--- src/rtl/sim_step_ctrl_if.sv ---
// Handshake bundle between the step controller, the simulated DUT and the difftest checker.
interface sim_step_ctrl_if;
    logic       dut_reset;
    logic       dut_clk_en;
    logic       step_valid;
    logic       uart_valid;
    logic [7:0] uart_ch;
    logic       init_req;
    logic       init_ack;
    logic       step_req;
    logic       step_ack;
    logic       step_err;
    logic       char_valid;
    logic [7:0] char_data;

    modport master (
        output dut_reset, dut_clk_en, init_req, step_req, char_valid, char_data,
        input  step_valid, uart_valid, uart_ch, init_ack, step_ack, step_err
    );

    modport slave (
        input  dut_reset, dut_clk_en, init_req, step_req, char_valid, char_data,
        output step_valid, uart_valid, uart_ch, init_ack, step_ack, step_err
    );
endinterface

--- src/rtl/sim_step_ctrl.sv ---
// Simulation step controller: holds the DUT in reset, runs the checker init handshake,
// then advances the DUT one commit at a time against the checker until a run-ending event.
module sim_step_ctrl #(
    parameter int unsigned RESET_HOLD = 50,
    parameter int unsigned CNT_W      = 64
) (
    input  logic              clock,
    input  logic              reset,
    input  logic [CNT_W-1:0]  max_cycles,
    sim_step_ctrl_if.master   bus,
    output logic              finish,
    output logic [1:0]        exit_code,
    output logic [CNT_W-1:0]  cycle_cnt
);

    localparam logic [2:0] S_HOLD      = 3'd0;
    localparam logic [2:0] S_INIT      = 3'd1;
    localparam logic [2:0] S_RUN       = 3'd2;
    localparam logic [2:0] S_STEP_WAIT = 3'd3;
    localparam logic [2:0] S_DONE      = 3'd4;

    localparam logic [1:0] EXIT_NONE = 2'd0;
    localparam logic [1:0] EXIT_TRAP = 2'd1;
    localparam logic [1:0] EXIT_STEP = 2'd2;
    localparam logic [1:0] EXIT_MAX  = 2'd3;

    localparam int unsigned HOLD_W = (RESET_HOLD > 1) ? $clog2(RESET_HOLD) : 1;
    localparam logic [HOLD_W-1:0] HOLD_LAST = HOLD_W'(RESET_HOLD - 1);

    logic [2:0]        state, state_nxt;
    logic [HOLD_W-1:0] hold_cnt, hold_nxt;
    logic [1:0]        exit_nxt;
    logic [CNT_W-1:0]  cnt_nxt;
    logic [CNT_W:0]    cnt_plus;
    logic              max_hit;
    logic              char_valid_nxt;
    logic [7:0]        char_data_nxt;

    // Widened increment so the max-cycles compare cannot alias on counter wrap.
    assign cnt_plus = {1'b0, cycle_cnt} + (CNT_W+1)'(1);
    assign max_hit  = (max_cycles != '0) && (cnt_plus == {1'b0, max_cycles});

    always_comb begin
        state_nxt      = state;
        hold_nxt       = hold_cnt;
        exit_nxt       = exit_code;
        cnt_nxt        = cycle_cnt;
        char_valid_nxt = 1'b0;
        char_data_nxt  = bus.char_data;
        case (state)
            S_HOLD: begin
                if (hold_cnt == HOLD_LAST) begin
                    state_nxt = S_INIT;
                    hold_nxt  = '0;
                end else begin
                    hold_nxt = hold_cnt + HOLD_W'(1);
                end
            end
            S_INIT: begin
                if (bus.init_ack)
                    state_nxt = S_RUN;
            end
            S_RUN: begin
                cnt_nxt = (cycle_cnt == '1) ? cycle_cnt : cnt_plus[CNT_W-1:0];
                if (bus.uart_valid && !bus.uart_ch[7]) begin
                    char_valid_nxt = 1'b1;
                    char_data_nxt  = bus.uart_ch;
                end
                // Good trap wins over a same-cycle commit, which wins over the cycle limit.
                if (bus.uart_valid && bus.uart_ch[7]) begin
                    state_nxt = S_DONE;
                    exit_nxt  = EXIT_TRAP;
                end else if (bus.step_valid) begin
                    state_nxt = S_STEP_WAIT;
                end else if (max_hit) begin
                    state_nxt = S_DONE;
                    exit_nxt  = EXIT_MAX;
                end
            end
            S_STEP_WAIT: begin
                if (bus.step_ack) begin
                    if (bus.step_err) begin
                        state_nxt = S_DONE;
                        exit_nxt  = EXIT_STEP;
                    end else begin
                        state_nxt = S_RUN;
                    end
                end
            end
            S_DONE: begin
                state_nxt = S_DONE;
            end
            default: begin
                state_nxt = S_HOLD;
                hold_nxt  = '0;
            end
        endcase
    end

    // Outputs are decoded from the next state so every one of them comes straight off a flop.
    always_ff @(posedge clock) begin
        if (!reset) begin
            state          <= S_HOLD;
            hold_cnt       <= '0;
            cycle_cnt      <= '0;
            exit_code      <= EXIT_NONE;
            finish         <= 1'b0;
            bus.dut_reset  <= 1'b1;
            bus.dut_clk_en <= 1'b1;
            bus.init_req   <= 1'b0;
            bus.step_req   <= 1'b0;
            bus.char_valid <= 1'b0;
            bus.char_data  <= '0;
        end else begin
            state          <= state_nxt;
            hold_cnt       <= hold_nxt;
            cycle_cnt      <= cnt_nxt;
            exit_code      <= exit_nxt;
            finish         <= (state_nxt == S_DONE);
            bus.dut_reset  <= (state_nxt == S_HOLD);
            bus.dut_clk_en <= (state_nxt == S_HOLD) || (state_nxt == S_RUN);
            bus.init_req   <= (state_nxt == S_INIT);
            bus.step_req   <= (state_nxt == S_STEP_WAIT);
            bus.char_valid <= char_valid_nxt;
            bus.char_data  <= char_data_nxt;
        end
    end

endmodule

--- src/flat_wrapper.sv ---
// flat-port wrapper written by rule: the top's interface ports become plain ports
module sim_step_ctrl_flat 
#(
    parameter int unsigned RESET_HOLD = 50,
    parameter int unsigned CNT_W      = 64
)
  (clock, reset, max_cycles, finish, exit_code, cycle_cnt, bus_dut_reset, bus_dut_clk_en, bus_init_req, bus_step_req, bus_char_valid, bus_char_data, bus_step_valid, bus_uart_valid, bus_uart_ch, bus_init_ack, bus_step_ack, bus_step_err);
  sim_step_ctrl_if bus_i ();
  input  logic clock;
  input  logic reset;
  input  logic [CNT_W-1:0] max_cycles;
  output logic finish;
  output logic [1:0] exit_code;
  output logic [CNT_W-1:0] cycle_cnt;
  output wire logic [$bits(bus_i.dut_reset)-1:0] bus_dut_reset;
  output wire logic [$bits(bus_i.dut_clk_en)-1:0] bus_dut_clk_en;
  output wire logic [$bits(bus_i.init_req)-1:0] bus_init_req;
  output wire logic [$bits(bus_i.step_req)-1:0] bus_step_req;
  output wire logic [$bits(bus_i.char_valid)-1:0] bus_char_valid;
  output wire logic [$bits(bus_i.char_data)-1:0] bus_char_data;
  input wire logic [$bits(bus_i.step_valid)-1:0] bus_step_valid;
  input wire logic [$bits(bus_i.uart_valid)-1:0] bus_uart_valid;
  input wire logic [$bits(bus_i.uart_ch)-1:0] bus_uart_ch;
  input wire logic [$bits(bus_i.init_ack)-1:0] bus_init_ack;
  input wire logic [$bits(bus_i.step_ack)-1:0] bus_step_ack;
  input wire logic [$bits(bus_i.step_err)-1:0] bus_step_err;
  assign bus_dut_reset = bus_i.dut_reset;
  assign bus_dut_clk_en = bus_i.dut_clk_en;
  assign bus_init_req = bus_i.init_req;
  assign bus_step_req = bus_i.step_req;
  assign bus_char_valid = bus_i.char_valid;
  assign bus_char_data = bus_i.char_data;
  assign bus_i.step_valid = bus_step_valid;
  assign bus_i.uart_valid = bus_uart_valid;
  assign bus_i.uart_ch = bus_uart_ch;
  assign bus_i.init_ack = bus_init_ack;
  assign bus_i.step_ack = bus_step_ack;
  assign bus_i.step_err = bus_step_err;
  sim_step_ctrl #(.RESET_HOLD(RESET_HOLD), .CNT_W(CNT_W)) u_core (.clock(clock), .reset(reset), .max_cycles(max_cycles), .bus(bus_i), .finish(finish), .exit_code(exit_code), .cycle_cnt(cycle_cnt));
endmodule
--- config.mk ---
export PLATFORM = asap7
export DESIGN_NAME = sim_step_ctrl_flat
export DESIGN_NICKNAME = d
export VERILOG_FILES = /design/src/rtl/sim_step_ctrl_if.sv /design/src/rtl/sim_step_ctrl.sv /design/src/flat_wrapper.sv
export SDC_FILE = /design/constraint.sdc
export NUM_CORES = 1
export LEC_CHECK = 0
export BUFFER_PORTS_ARGS = -buffer_cell BUFx2_ASAP7_75t_R
export CORE_MARGIN = 0.5
export CORE_UTILIZATION = 39
export CORNER = WC
export CTS_CLUSTER_SIZE = 12
export DETAILED_ROUTE_END_ITERATION = 8
export PLACE_DENSITY_LB_ADDON = 0.12
export SLEW_MARGIN = 10
export SYNTH_ARGS = -nofsm -noshare
export SYNTH_HDL_FRONTEND = slang
export SYNTH_SLANG_ARGS = --single-unit
export TNS_END_PERCENT = 100
--- constraint.sdc ---
# times in ps, capacitances in fF
create_clock -name clock -period 830 [get_ports clock]
set_clock_uncertainty 10 [all_clocks]
set_input_delay 41.5 -clock clock [delete_from_list [all_inputs] [get_ports clock]]
set_output_delay 41.5 -clock clock [all_outputs]
set_load 2 [all_outputs]
; ---- After elaboration in Yosys (flattened, before gate mapping)
; Cells that the tools add are included.
[classes]
muxes = 17
n_addsub = 2
n_reduce_logical = 14
n_eq_ne = 15
bitwise_logic = 1
[ops]
columns = cell, n
row1 = adder 64 x 1 -> 65 bit (second input constant), 1
row2 = == test 65 x 64 -> 1 bit, 1
row3 = == test 64 bit (second input constant), 1
row4 = nonzero test 64 bit, 1
row5 = two-way mux 3 bit, 7
row6 = case mux 3 bit (5 select lines), 1
row7 = == test 3 x 2 -> 1 bit (second input constant), 4
row8 = case mux 6 bit (2 select lines), 1
row9 = two-way mux 2 bit, 5
row10 = adder 6 x 1 -> 6 bit (second input constant), 1
row11 = == test 3 x 1 -> 1 bit (second input constant), 2
row12 = == test 3 bit (second input constant), 2
row13 = == test 6 bit (second input constant), 1
row14 = zero test 3 bit, 2
row15 = two-way mux 6 bit, 1
row16 = AND reduction 2 bit, 3
row17 = AND reduction 5 bit, 1
row18 = != test 2 bit (second input constant), 2
row19 = case mux 2 bit (2 select lines), 1
row20 = OR reduction 4 bit, 1
row21 = logical AND 1 bit, 3
row22 = != test 3 x 1 -> 1 bit (second input constant), 1
row23 = != test 3 x 2 -> 1 bit (second input constant), 1
row24 = nonzero test 2 bit, 1
row25 = other kinds (4), 4
[word_totals]
reg_bits = 89
output_inout_bits = 80

; ---- Longest topological paths before layout
; Gate-level depths: netlist of the first run.
[depth]
depth_word = 9
mapped_depth = 14
ltp_nobuf = 10

; ---- Least setup slack after synthesis of the first run
; OpenSTA, ideal clock, no wires.
[synth_timing]
kind = register to register
from = register u_core.cycle_cnt[5]
to = register u_core.bus.dut_reset (netlist name)
required_ps = 790.1
path_slack_ps = 30.2
path_stages_with_launch = 15
t_arrival_ps = 759.9
setup_time_ps = 29.9
path_cell_list = DFFHQNx1 -> OR3x1 -> BUFx2 -> OR4x1 -> BUFx6f -> OR3x1 -> BUFx6f -> AO22x1 -> OR4x1 -> OR5x1 -> OR4x1 -> OR3x1 -> OA21x2 -> BUFx2 -> NOR3x2
[synth_via]
elab_chain_cells = 8
[synth_lines]
columns = item, line
row1 = start: declaration, sim_step_ctrl.sv:13  ; output logic [CNT_W-1:0] cycle_cnt
row2 = start signal: assignment, sim_step_ctrl.sv:117  ; cycle_cnt <= cnt_nxt;
row3 = adder 64 x 1 -> 65 bit, sim_step_ctrl.sv:40  ; assign cnt_plus = {1'b0, cycle_cnt} + (CNT_W+1)'(1);
row4 = == test 65 x 64 -> 1 bit, sim_step_ctrl.sv:41  ; assign max_hit = (max_cycles != '0) && (cnt_plus == {1'b0, max_cycles});
row5 = logical AND 1 bit, sim_step_ctrl.sv:41
row6 = two-way mux 3 bit, sim_step_ctrl.sv:75  ; end else if (max_hit) begin
row7 = two-way mux 3 bit, sim_step_ctrl.sv:73  ; end else if (bus.step_valid) begin
row8 = two-way mux 3 bit, sim_step_ctrl.sv:70  ; if (bus.uart_valid && bus.uart_ch[7]) begin
row9 = case mux 3 bit (5 select lines), sim_step_ctrl.sv:50  ; case (state)
row10 = zero test 3 bit, sim_step_ctrl.sv:120  ; bus.dut_reset <= (state_nxt == S_HOLD);
; No other way between the ends.
; A chain may end at the register's enable or synchronous reset.

; ---- Worst setup path in the final report of the first run
[layout_timing]
from = register u_core.cycle_cnt[4]
to = register u_core.bus.dut_reset (netlist name)
[layout_via]
elab_chain_cells = 8
[layout_lines]
columns = item, line
row1 = adder 64 x 1 -> 65 bit, sim_step_ctrl.sv:40
row2 = == test 65 x 64 -> 1 bit, sim_step_ctrl.sv:41
row3 = logical AND 1 bit, sim_step_ctrl.sv:41
row4 = two-way mux 3 bit, sim_step_ctrl.sv:75
row5 = two-way mux 3 bit, sim_step_ctrl.sv:73
row6 = two-way mux 3 bit, sim_step_ctrl.sv:70
row7 = case mux 3 bit (5 select lines), sim_step_ctrl.sv:50
row8 = zero test 3 bit, sim_step_ctrl.sv:120
; No other way between the ends.

==> results.sh, run 1 <==
export IMPL_outcome="complete, no violations"
export IMPL_swShare_pct=25.82
export IMPL_clkSinkCount=88
export IMPL_cts_htree_levels=3
export IMPL_dp_hpwl_um=2133
export IMPL_timing_fmax_mhz=1236
export IMPL_maxCapViolations=0
export IMPL_power_internal_uw=143.2
export IMPL_fp_dieH_um=16.96
export IMPL_finalCritPeriodShare_pct=97.45
export IMPL_area_growth_pct=19.54
export IMPL_synth_common_cells="INVx1 (113), DFFHQNx1 (88), XNOR2x2 (67)"
export IMPL_grt_overflow=0
export IMPL_clkPwrFrac_pct=38.2
export IMPL_utilization_pct=47.78
export IMPL_power_density_nw_per_um2=1643
export IMPL_dr_pass1_iters=4
export IMPL_synth_top_area_share_pct=25.82
export IMPL_path_common_cell="OR5x1"
export IMPL_yosysWarningCount=1
export IMPL_routed_via_count=8506
export IMPL_initial_core_util_pct=39.97
export IMPL_ys_async_sr_fraction_pct=0
export IMPL_slowest_delay_ps=96
export IMPL_routed_wl_um=2708
export IMPL_multi_input_area_um2=63.95
export IMPL_ys_flop_type="DFFHQNx1"
export IMPL_rows=58
export IMPL_cts_made_buffers=9
export IMPL_cts_tree="done"
export IMPL_drt_wirelength_per_cell_um=2.349
export IMPL_start_kind="flop"
export IMPL_die_width_um=16.96
export IMPL_grt_pass1_vias=7669
export IMPL_fin_hold_ws_ps=4.427
export IMPL_grt_first_pass_wirelength_um=4018
export IMPL_worstSkewPairLatency_ps=101
export IMPL_avgSynthCellArea_um2=0.1183
export IMPL_vias_per_cell=7.377
export IMPL_cp_cell_sequence="OR5x1 > OR4x2 > BUFx3 > NOR3x1 > XNOR2x2 > AO32x1 > OR5x1 > OR4x1 > OR5x1 > NAND2x2 > NOR3x2"
export IMPL_min_path_type="in -> reg"
export IMPL_antenna_cells=0
export IMPL_drc=0
export IMPL_ys_seq_area_share_pct=25.82
export IMPL_cts_root_buf="BUFx4"
export IMPL_p_seq_share_pct=50.6
export IMPL_ys_seq_elements=88
export IMPL_criticalPathCategory="reg -> reg"
export IMPL_regArea_um2=25.66
export IMPL_mappedNetlistNets=919
export IMPL_synth_cells=840
export IMPL_worst_path_max_delay_cell="OR5x1"
export IMPL_finalSetupViolCount=0
export IMPL_p_leak_nw=1610
export IMPL_ant_nets=0
export IMPL_gp_congestion=0.6060
export IMPL_dr_first_iter_drc_count=135
export IMPL_hold_viol_final=0
export IMPL_relSlewSlack_pct=29.61
export IMPL_period_needed_ps=808.8
export IMPL_worstPathMaxFanout=7
export IMPL_worst_ep_arrival_time_ps=898
export IMPL_finalMaxSlewViolations=0
export IMPL_drive_above_1_share_pct=47.44
export IMPL_worstMarginPinSlew_ps=225.2
export IMPL_grt_max_degree=53
export IMPL_syn_area_um2=99.38
export IMPL_irDropWorstVdd_mv=0.6695
export IMPL_synth_largest_area_cell="DFFHQNx1"
export IMPL_nFillCells=1355
export IMPL_fp_dieArea_um2=287.7
export IMPL_worstPathRequired_ps=919
export IMPL_synth_most_common_cell="INVx1"
export IMPL_synth_area_top_cells="DFFHQNx1 (26%), XNOR2x2 (11%), OR4x1 (5.9%)"
export IMPL_gr_usage_all_layers_pct=11.28
export IMPL_path_clk_slew_ps=50
export IMPL_cts_buffer_depth=2
export IMPL_port_buffers=158
export IMPL_io_pins=159
export IMPL_comb_power_share_pct=11.2
export IMPL_synth_cell_types=35
export IMPL_crit_path_end_kind="flop"
export IMPL_p_sw_uw=50.39
export IMPL_core_area_um2=248.6
export IMPL_nets=1111
==> layout by cell type (no fill, tap or decap), types with 9 or more instances in the layout <==
cell	instances
AND2x2	42
AND3x1	43
AND4x1	11
AO21x1	28
AOI21x1	10
BUFx2	236
BUFx4	9
DFFHQNx1	88
INVx1	113
NAND2x1	27
NOR2x1	21
NOR3x1	14
OA211x2	34
OA21x2	20
OAI21x1	28
OR2x2	43
OR3x1	52
OR4x1	56
OR5x1	26
XNOR2x2	67
XOR2x2	10
==> final cells by class <==
class | instances | area share (%)
multi-input cells | 575 | 53.83
flip-flops and latches | 88 | 21.60
repair buffers | 245 | 15.19
inverters | 113 | 4.161
well taps | 116 | 2.847
clock buffers | 11 | 1.313
clock inverters | 5 | 1.055
==> per-layer routing <==
metal / vias to the layer above / global-route usage [%] / routed length [um]
M7: - / 0 / 0
M6: 0 / 0 / 0
M5: 0 / 2.474 / 65
M4: 104 / 2.629 / 248
M3: 561 / 22.42 / 1308
M2: 4550 / 27.36 / 1086
M1: 3291 / - / -
==> repair_timing <==
action | 4_1_cts | 5_1_grt
endpoints found under the setup margin | 0 | 5
hold buffers | 19 | 0
endpoints found under the hold margin | 11 | 0
resized for setup | 0 | 6
setup buffers | 0 | 5
==> worst paths after layout <==
| path | startpoint | to | slack, ps | cells after the start |
|---|---|---|---|---|
| worst min-delay path | reset | u_core.cycle_cnt[1] | 4 | 2 |
| worst max register to register | u_core.cycle_cnt[4] | u_core.bus.dut_reset | 21 | 11 |
| worst max-delay path | u_core.cycle_cnt[4] | u_core.bus.dut_reset | 21 | 11 |
| worst min register to register | u_core.exit_code[1] | u_core.exit_code[1] | 73 | 1 |
==> worst max-delay path, delay by kind of cell (launching register included) <==
kind / cells / cell delay (ps)
AO/OA/AOI/OAI: 1 / 44
XOR/XNOR: 1 / 68
buffers and inverters: 1 / 45
flip-flops: 1 / 89
AND/OR/NAND/NOR: 8 / 549
==> metrics by stage <==
step / cell area (um2) / setup WS, ps / setup TNS (ps) / power, mW / std cells
after floorplan: 99.38 / 30.21 / 0 / 0.1160 / 840
after global routing: 118.8 / -0.4934 / -0.4934 / 0.1996 / 1153
after detailed placement: 114.1 / 10.08 / 0 / 0.1239 / 1113
after global placement: 114.1 / 19.45 / 0 / 0.1240 / 1113
final: 118.8 / 21.15 / 0 / 0.1952 / 1153
after CTS: 118.3 / 2.784 / 0 / 0.1957 / 1148
==> flip-flops by register name, indices dropped and copies added, names as in the netlist <==
signal	cells
u_core.bus.char_valid	1
u_core.exit_code	2
u_core.bus.init_req	1
u_core.cycle_cnt	64
u_core.bus.dut_clk_en	1
u_core.bus.step_req	1
u_core.bus.char_data	8
u_core.bus.dut_reset	1
u_core.hold_cnt	6
u_core.state	3
==> kinds of logic after synthesis <==
kind of cell	after synthesis	synth area share, %
buffers and inverters	177	9.888
DFF	88	25.82
xor gates and xnor gates	79	12.78
AOI/OAI and AO/OA	153	18.15
and+or+nand+nor	343	33.36
==> power groups by stage <==
stage / combinational (mW) / clock [mW] / sequential, mW
global route: 0.0228 / 0.0781 / 0.0987
detailed placement: 0.0208 / 0 / 0.103
finish: 0.0219 / 0.0746 / 0.0987
global placement: 0.0208 / 0 / 0.103
floorplan: 0.0130 / 0 / 0.103
CTS: 0.0219 / 0.0751 / 0.0987
Power figures use the tool's default switching activity.
==> run 2, diff against run 1 <==
Settings changed: CORE_MARGIN 0.5 to default.
Clock period 830 ps to 1000 ps, I/O delays scaled along.
==> results.sh, run 2 (synthesized netlist as in run 1, its figures left out) <==
export IMPL_core_area_um2=249.5
export IMPL_cts_tree="done"
export IMPL_irDropWorstVdd_mv=0.7000
export IMPL_cts_buffer_depth=2
export IMPL_grt_max_degree=46
export IMPL_cp_cell_sequence="OR5x1 > OR4x1 > OR3x1 > BUFx2 > OR3x1 > XNOR2x1 > OR5x1 > OR4x1 > OR5x1 > NAND2x2 > NOR3x2"
export IMPL_outcome="complete, no violations"
export IMPL_criticalPathCategory="reg -> reg"
export IMPL_port_buffers=158
export IMPL_initial_core_util_pct=39.84
export IMPL_io_pins=159
export IMPL_worstPathMaxFanout=9
export IMPL_crit_family="simple AND/OR/NAND/NOR gates"
export IMPL_fp_dieArea_um2=322.6
export IMPL_area_growth_pct=13.62
export IMPL_worst_ep_arrival_time_ps=988
export IMPL_ant_nets=0
export IMPL_top_regs="u_core.cycle_cnt (64), u_core.bus.char_data (8), u_core.hold_cnt (6)"
export IMPL_final_cell_mix="BUFx2 (174), INVx1 (113), DFFHQNx1 (88)"
export IMPL_dr_max_layer_used="M5"
export IMPL_wl_m4_um=226
export IMPL_fin_hold_ws_ps=5.454
export IMPL_nFillCells=1427
export IMPL_grt_first_pass_wirelength_um=3974
export IMPL_ff2ff_path_depth=11
export IMPL_fin_area_um2=112.9
export IMPL_routed_via_count=8107
export IMPL_dp_hpwl_um=2097
export IMPL_dp_cells=1059
export IMPL_largest_register="u_core.cycle_cnt"
export IMPL_path_common_cell="OR5x1"
export IMPL_vias_per_cell=7.479
export IMPL_gp_congestion=0.5935
export IMPL_m2_length_um=1150
export IMPL_hp_start="bus_uart_valid"
export IMPL_p_leak_nw=1495
export IMPL_crit_path_end_kind="flop"
export IMPL_min_to="u_core.exit_code[1]"
export IMPL_worstSkewPairLatency_ps=99
export IMPL_multi_input_area_um2=63.90
export IMPL_drt_wirelength_per_cell_um=2.463
export IMPL_path_buf_inv=1
export IMPL_rows=58
export IMPL_grt_pass1_vias=7396
export IMPL_dr_pass1_iters=4
export IMPL_worst_path_max_delay_cell="OR5x1"
export IMPL_period_needed_ps=904.9
export IMPL_r2r_slack_ps=95
export IMPL_dr_first_iter_drc_count=188
export IMPL_path_clk_slew_ps=44
export IMPL_antenna_cells=0
export IMPL_min_path_type="in -> reg"
export IMPL_placed_cell_area_um2=110.1
export IMPL_finalSetupViolCount=0
export IMPL_regArea_um2=25.66
export IMPL_r2r_start="u_core.cycle_cnt[3]"
export IMPL_largest_reg_flops=64
export IMPL_cts_htree_levels=3
export IMPL_timing_fmax_mhz=1105
export IMPL_start_kind="flop"
export IMPL_fp_dieH_um=17.96
export IMPL_finalCritPeriodShare_pct=90.49
export IMPL_finalMaxSlewViolations=0
export IMPL_slowest_delay_ps=116
export IMPL_grt_overflow=0
export IMPL_gr_usage_all_layers_pct=9.776
export IMPL_worstPathRequired_ps=1083
export IMPL_clkSinkCount=88
export IMPL_die_width_um=17.96
export IMPL_layout_cells_non_filler=1084
export IMPL_fin_setup_tns_ps=0
export IMPL_cts_setup_buffers=0
export IMPL_cts_hold_buffers=9
export IMPL_layout_commonest_cell="BUFx2"
export IMPL_nets=1042
export IMPL_routed_wl_m3_um=1218
export IMPL_cts_resized=0
export IMPL_drive_above_1_share_pct=43.39
export IMPL_routed_wl_um=2670
export IMPL_holdPathStages=4
export IMPL_worstMarginPinSlew_ps=203.7
export IMPL_maxCapViolations=0
export IMPL_cts_made_buffers=9
export IMPL_reg2reg_to="u_core.bus.dut_reset"
export IMPL_relSlewSlack_pct=36.33
export IMPL_power_density_nw_per_um2=1413
export IMPL_rsz0062_at_grt="no"
export IMPL_drc=0
export IMPL_hold_viol_final=0
export IMPL_cts_root_buf="BUFx4"
## run 2: cell types whose count changed in the layout (fill, tap and decap cells not counted), sizes merged
cell	previous run	this run
INV	115	116
BUF	256	189
CKINVDC	3	0
## run 2: cell type report
cell class / count / share of cell area (%)
multi-input combinational: 575 / 56.60
clock buffer: 13 / 1.588
inverter: 113 / 4.378
tap: 116 / 2.996
clock inverter: 3 / 0.2970
sequential: 88 / 22.73
timing repair buffer: 176 / 11.42
## run 2: worst max path at each step
stage	endpoint	cells past startpoint	from
after global placement	u_core.bus.dut_reset	11	u_core.cycle_cnt[3]
final	u_core.bus.dut_reset	11	u_core.cycle_cnt[3]
after detailed placement	u_core.bus.dut_reset	11	u_core.cycle_cnt[3]
after floorplan	u_core.bus.dut_reset	14	u_core.cycle_cnt[5]
after global routing	u_core.bus.dut_reset	11	u_core.cycle_cnt[3]
after CTS	u_core.bus.dut_reset	11	u_core.cycle_cnt[3]
## run 2: tightest hold or removal path, stage by stage
cell and delay [ps]:
BUFx2 24, AOI21x1 26, OAI21x1 23, AOI21x1 15
## run 2: per-stage QoR
stage	power, mW	util (%)	setup slack (ps)
global route	0.1636	45.26	77.29
global placement	0.1030	44.14	114.1
finish	0.1595	45.26	95.11
CTS	0.1605	45.26	95.72
detailed placement	0.1030	44.14	105.1
floorplan	0.09652	-	200.2
## run 2: layer usage
layer | vias up | global-route usage [%]
M7 | - | 0
M6 | 0 | 0
M5 | 0 | 2.395
M4 | 89 | 2.681
M3 | 443 | 18.61
M2 | 4422 | 24.07
M1 | 3153 | -
## run 2: power breakdown
group          total, mW  switching, mW  internal, mW
sequential        0.0820       0.000220        0.0815
combinational     0.0178        0.00695       0.00965
clock             0.0597         0.0313        0.0284
==> run 3, diff against run 2 <==
--- a/config.mk
+++ b/config.mk
@@ -8,3 +8,3 @@
 export BUFFER_PORTS_ARGS = -buffer_cell BUFx2_ASAP7_75t_R
-export CORE_UTILIZATION = 39
+export CORE_UTILIZATION = 35
 export CORNER = WC
==> constraint.sdc (replaced) <==
# times in ps, capacitances in fF
create_clock -name clock -period 1000 [get_ports clock]
set_clock_uncertainty 10 [all_clocks]
set_input_delay 200 -clock clock [delete_from_list [all_inputs] [get_ports clock]]
set_output_delay 200 -clock clock [all_outputs]
set_load 2 [all_outputs]
==> results.sh, run 3 (synthesized netlist as in run 1, its figures left out) <==
export IMPL_dr_pass1_iters=6
export IMPL_fp_dieArea_um2=355.3
export IMPL_cts_hold_buffers=0
export IMPL_cts_tree="done"
export IMPL_worstPathRequired_ps=1088
export IMPL_maxCapViolations=0
export IMPL_cts_made_buffers=9
export IMPL_vias_per_cell=7.529
export IMPL_finalSetupViolCount=0
export IMPL_worstMarginPinSlew_ps=225.7
export IMPL_top_regs="u_core.cycle_cnt (64), u_core.bus.char_data (8), u_core.hold_cnt (6)"
export IMPL_clkSinkCount=88
export IMPL_grt_overflow=0
export IMPL_rsz0062_at_grt="no"
export IMPL_path_common_cell="OR5x1"
export IMPL_relSlewSlack_pct=29.46
export IMPL_grt_pass1_vias=7277
export IMPL_irDropWorstVdd_mv=0.5200
export IMPL_period_needed_ps=884.0
export IMPL_gr_usage_all_layers_pct=9.319
export IMPL_nets=1032
export IMPL_drc=0
export IMPL_worstPathMaxFanout=13
export IMPL_p_leak_nw=1493
export IMPL_timing_fmax_mhz=1131
export IMPL_start_kind="flop"
export IMPL_cts_htree_levels=3
export IMPL_crit_path_end_kind="flop"
export IMPL_cp_cell_sequence="OR5x1 > OR4x1 > OR3x1 > NOR2x1 > XNOR2x2 > OR5x1 > OR4x1 > OR5x1 > NAND2x2 > NOR3x2"
export IMPL_total_power_uw=165.3
export IMPL_dp_hpwl_um=2222
export IMPL_routed_via_count=8146
export IMPL_initial_core_util_pct=35.35
export IMPL_power_density_nw_per_um2=1467
export IMPL_fin_setup_tns_ps=0
export IMPL_path_buf_inv=0
export IMPL_die_width_um=18.85
export IMPL_cts_resized=0
export IMPL_dr_first_iter_drc_count=152
export IMPL_antenna_cells=0
export IMPL_outcome="complete, no violations"
export IMPL_criticalPathCategory="reg -> reg"
export IMPL_largest_reg_flops=64
export IMPL_area_growth_pct=13.41
export IMPL_drive_above_1_share_pct=42.80
export IMPL_grt_first_pass_wirelength_um=4154
export IMPL_core_area_um2=281.1
export IMPL_fp_dieH_um=18.85
export IMPL_io_pins=159
export IMPL_min_path_type="reg -> reg"
export IMPL_layout_commonest_cell="BUFx2"
export IMPL_cts_setup_buffers=0
export IMPL_cts_buffer_depth=2
export IMPL_utilization_pct=40.09
export IMPL_drt_wirelength_per_cell_um=2.594
export IMPL_cts_root_buf="BUFx4"
export IMPL_hold_viol_final=0
export IMPL_largest_register="u_core.cycle_cnt"
export IMPL_path_clk_slew_ps=46
export IMPL_rows=62
export IMPL_port_buffers=158
export IMPL_worst_ep_arrival_time_ps=972
export IMPL_finalMaxSlewViolations=0
export IMPL_grt_max_degree=58
export IMPL_final_cell_mix="BUFx2 (164), INVx1 (113), DFFHQNx1 (88)"
export IMPL_slowest_delay_ps=125
export IMPL_finalCritPeriodShare_pct=88.40
export IMPL_gp_congestion=0.5954
export IMPL_ant_nets=0
export IMPL_crit_family="simple AND/OR/NAND/NOR gates"
export IMPL_worstSkewPairLatency_ps=101
export IMPL_routed_wl_um=2807
export IMPL_worst_path_max_delay_cell="OR4x1"
## run 3: changes by cell type in the layout (fill, tap and decap cells not counted), sizes merged
cell,before,now
BUF,189,179
## run 3: area by class of cell
type,count,area (um2)
fillers,1511,168.4
multi-input cells,575,63.90
flip-flops and latches,88,25.66
repair buffers,166,12.20
inverters,113,4.943
well taps,124,3.616
clock buffers,13,2.070
clock inverters,3,0.3062
## run 3: report_power, final
group	internal (mW)	total, mW	switching, mW
Clock	0.0340	0.0659	0.0319
Sequential	0.0815	0.0820	0.000220
Combinational	0.00931	0.0175	0.00692
Total	0.125	0.165	0.0390
## run 3: through the flow
stage	cell area, um2	setup WS [ps]	instances	hold slack (ps)
6_report	112.7	116.0	1082	69.76
5_1_grt	112.7	97.07	1082	73.00
4_1_cts	112.7	125.7	1082	70.31
3_5_place_dp	110.3	132.6	1066	69.30
3_3_place_gp	110.3	138.7	1066	70.41
2_1_floorplan	99.38	200.2	840	65.54
## run 3: final timing paths
check | from | end | slack [ps] | depth (start not counted)
max | u_core.cycle_cnt[3] | u_core.bus.dut_reset | 116 | 10
min | u_core.exit_code[1] | u_core.exit_code[1] | 70 | 1
min reg2reg | u_core.exit_code[1] | u_core.exit_code[1] | 70 | 1
max reg2reg | u_core.cycle_cnt[3] | u_core.bus.dut_reset | 116 | 10
## run 3: worst reg2reg max path: stages, from the launching register on
cell      delay (ps)
DFFHQNx1         114
OR5x1            106
OR4x1            127
OR3x1            107
NOR2x1            58
XNOR2x2           68
OR5x1             61
OR4x1             73
OR5x1             87
NAND2x2           40
NOR3x2            31
## run 3: per-layer routing
metal | GRT usage, % | wire length (um)
M2 | 22.32 | 1191
M3 | 17.95 | 1296
M4 | 2.790 | 229
M5 | 2.348 | 89
M6 | 0 | 0
M7 | 0 | 0
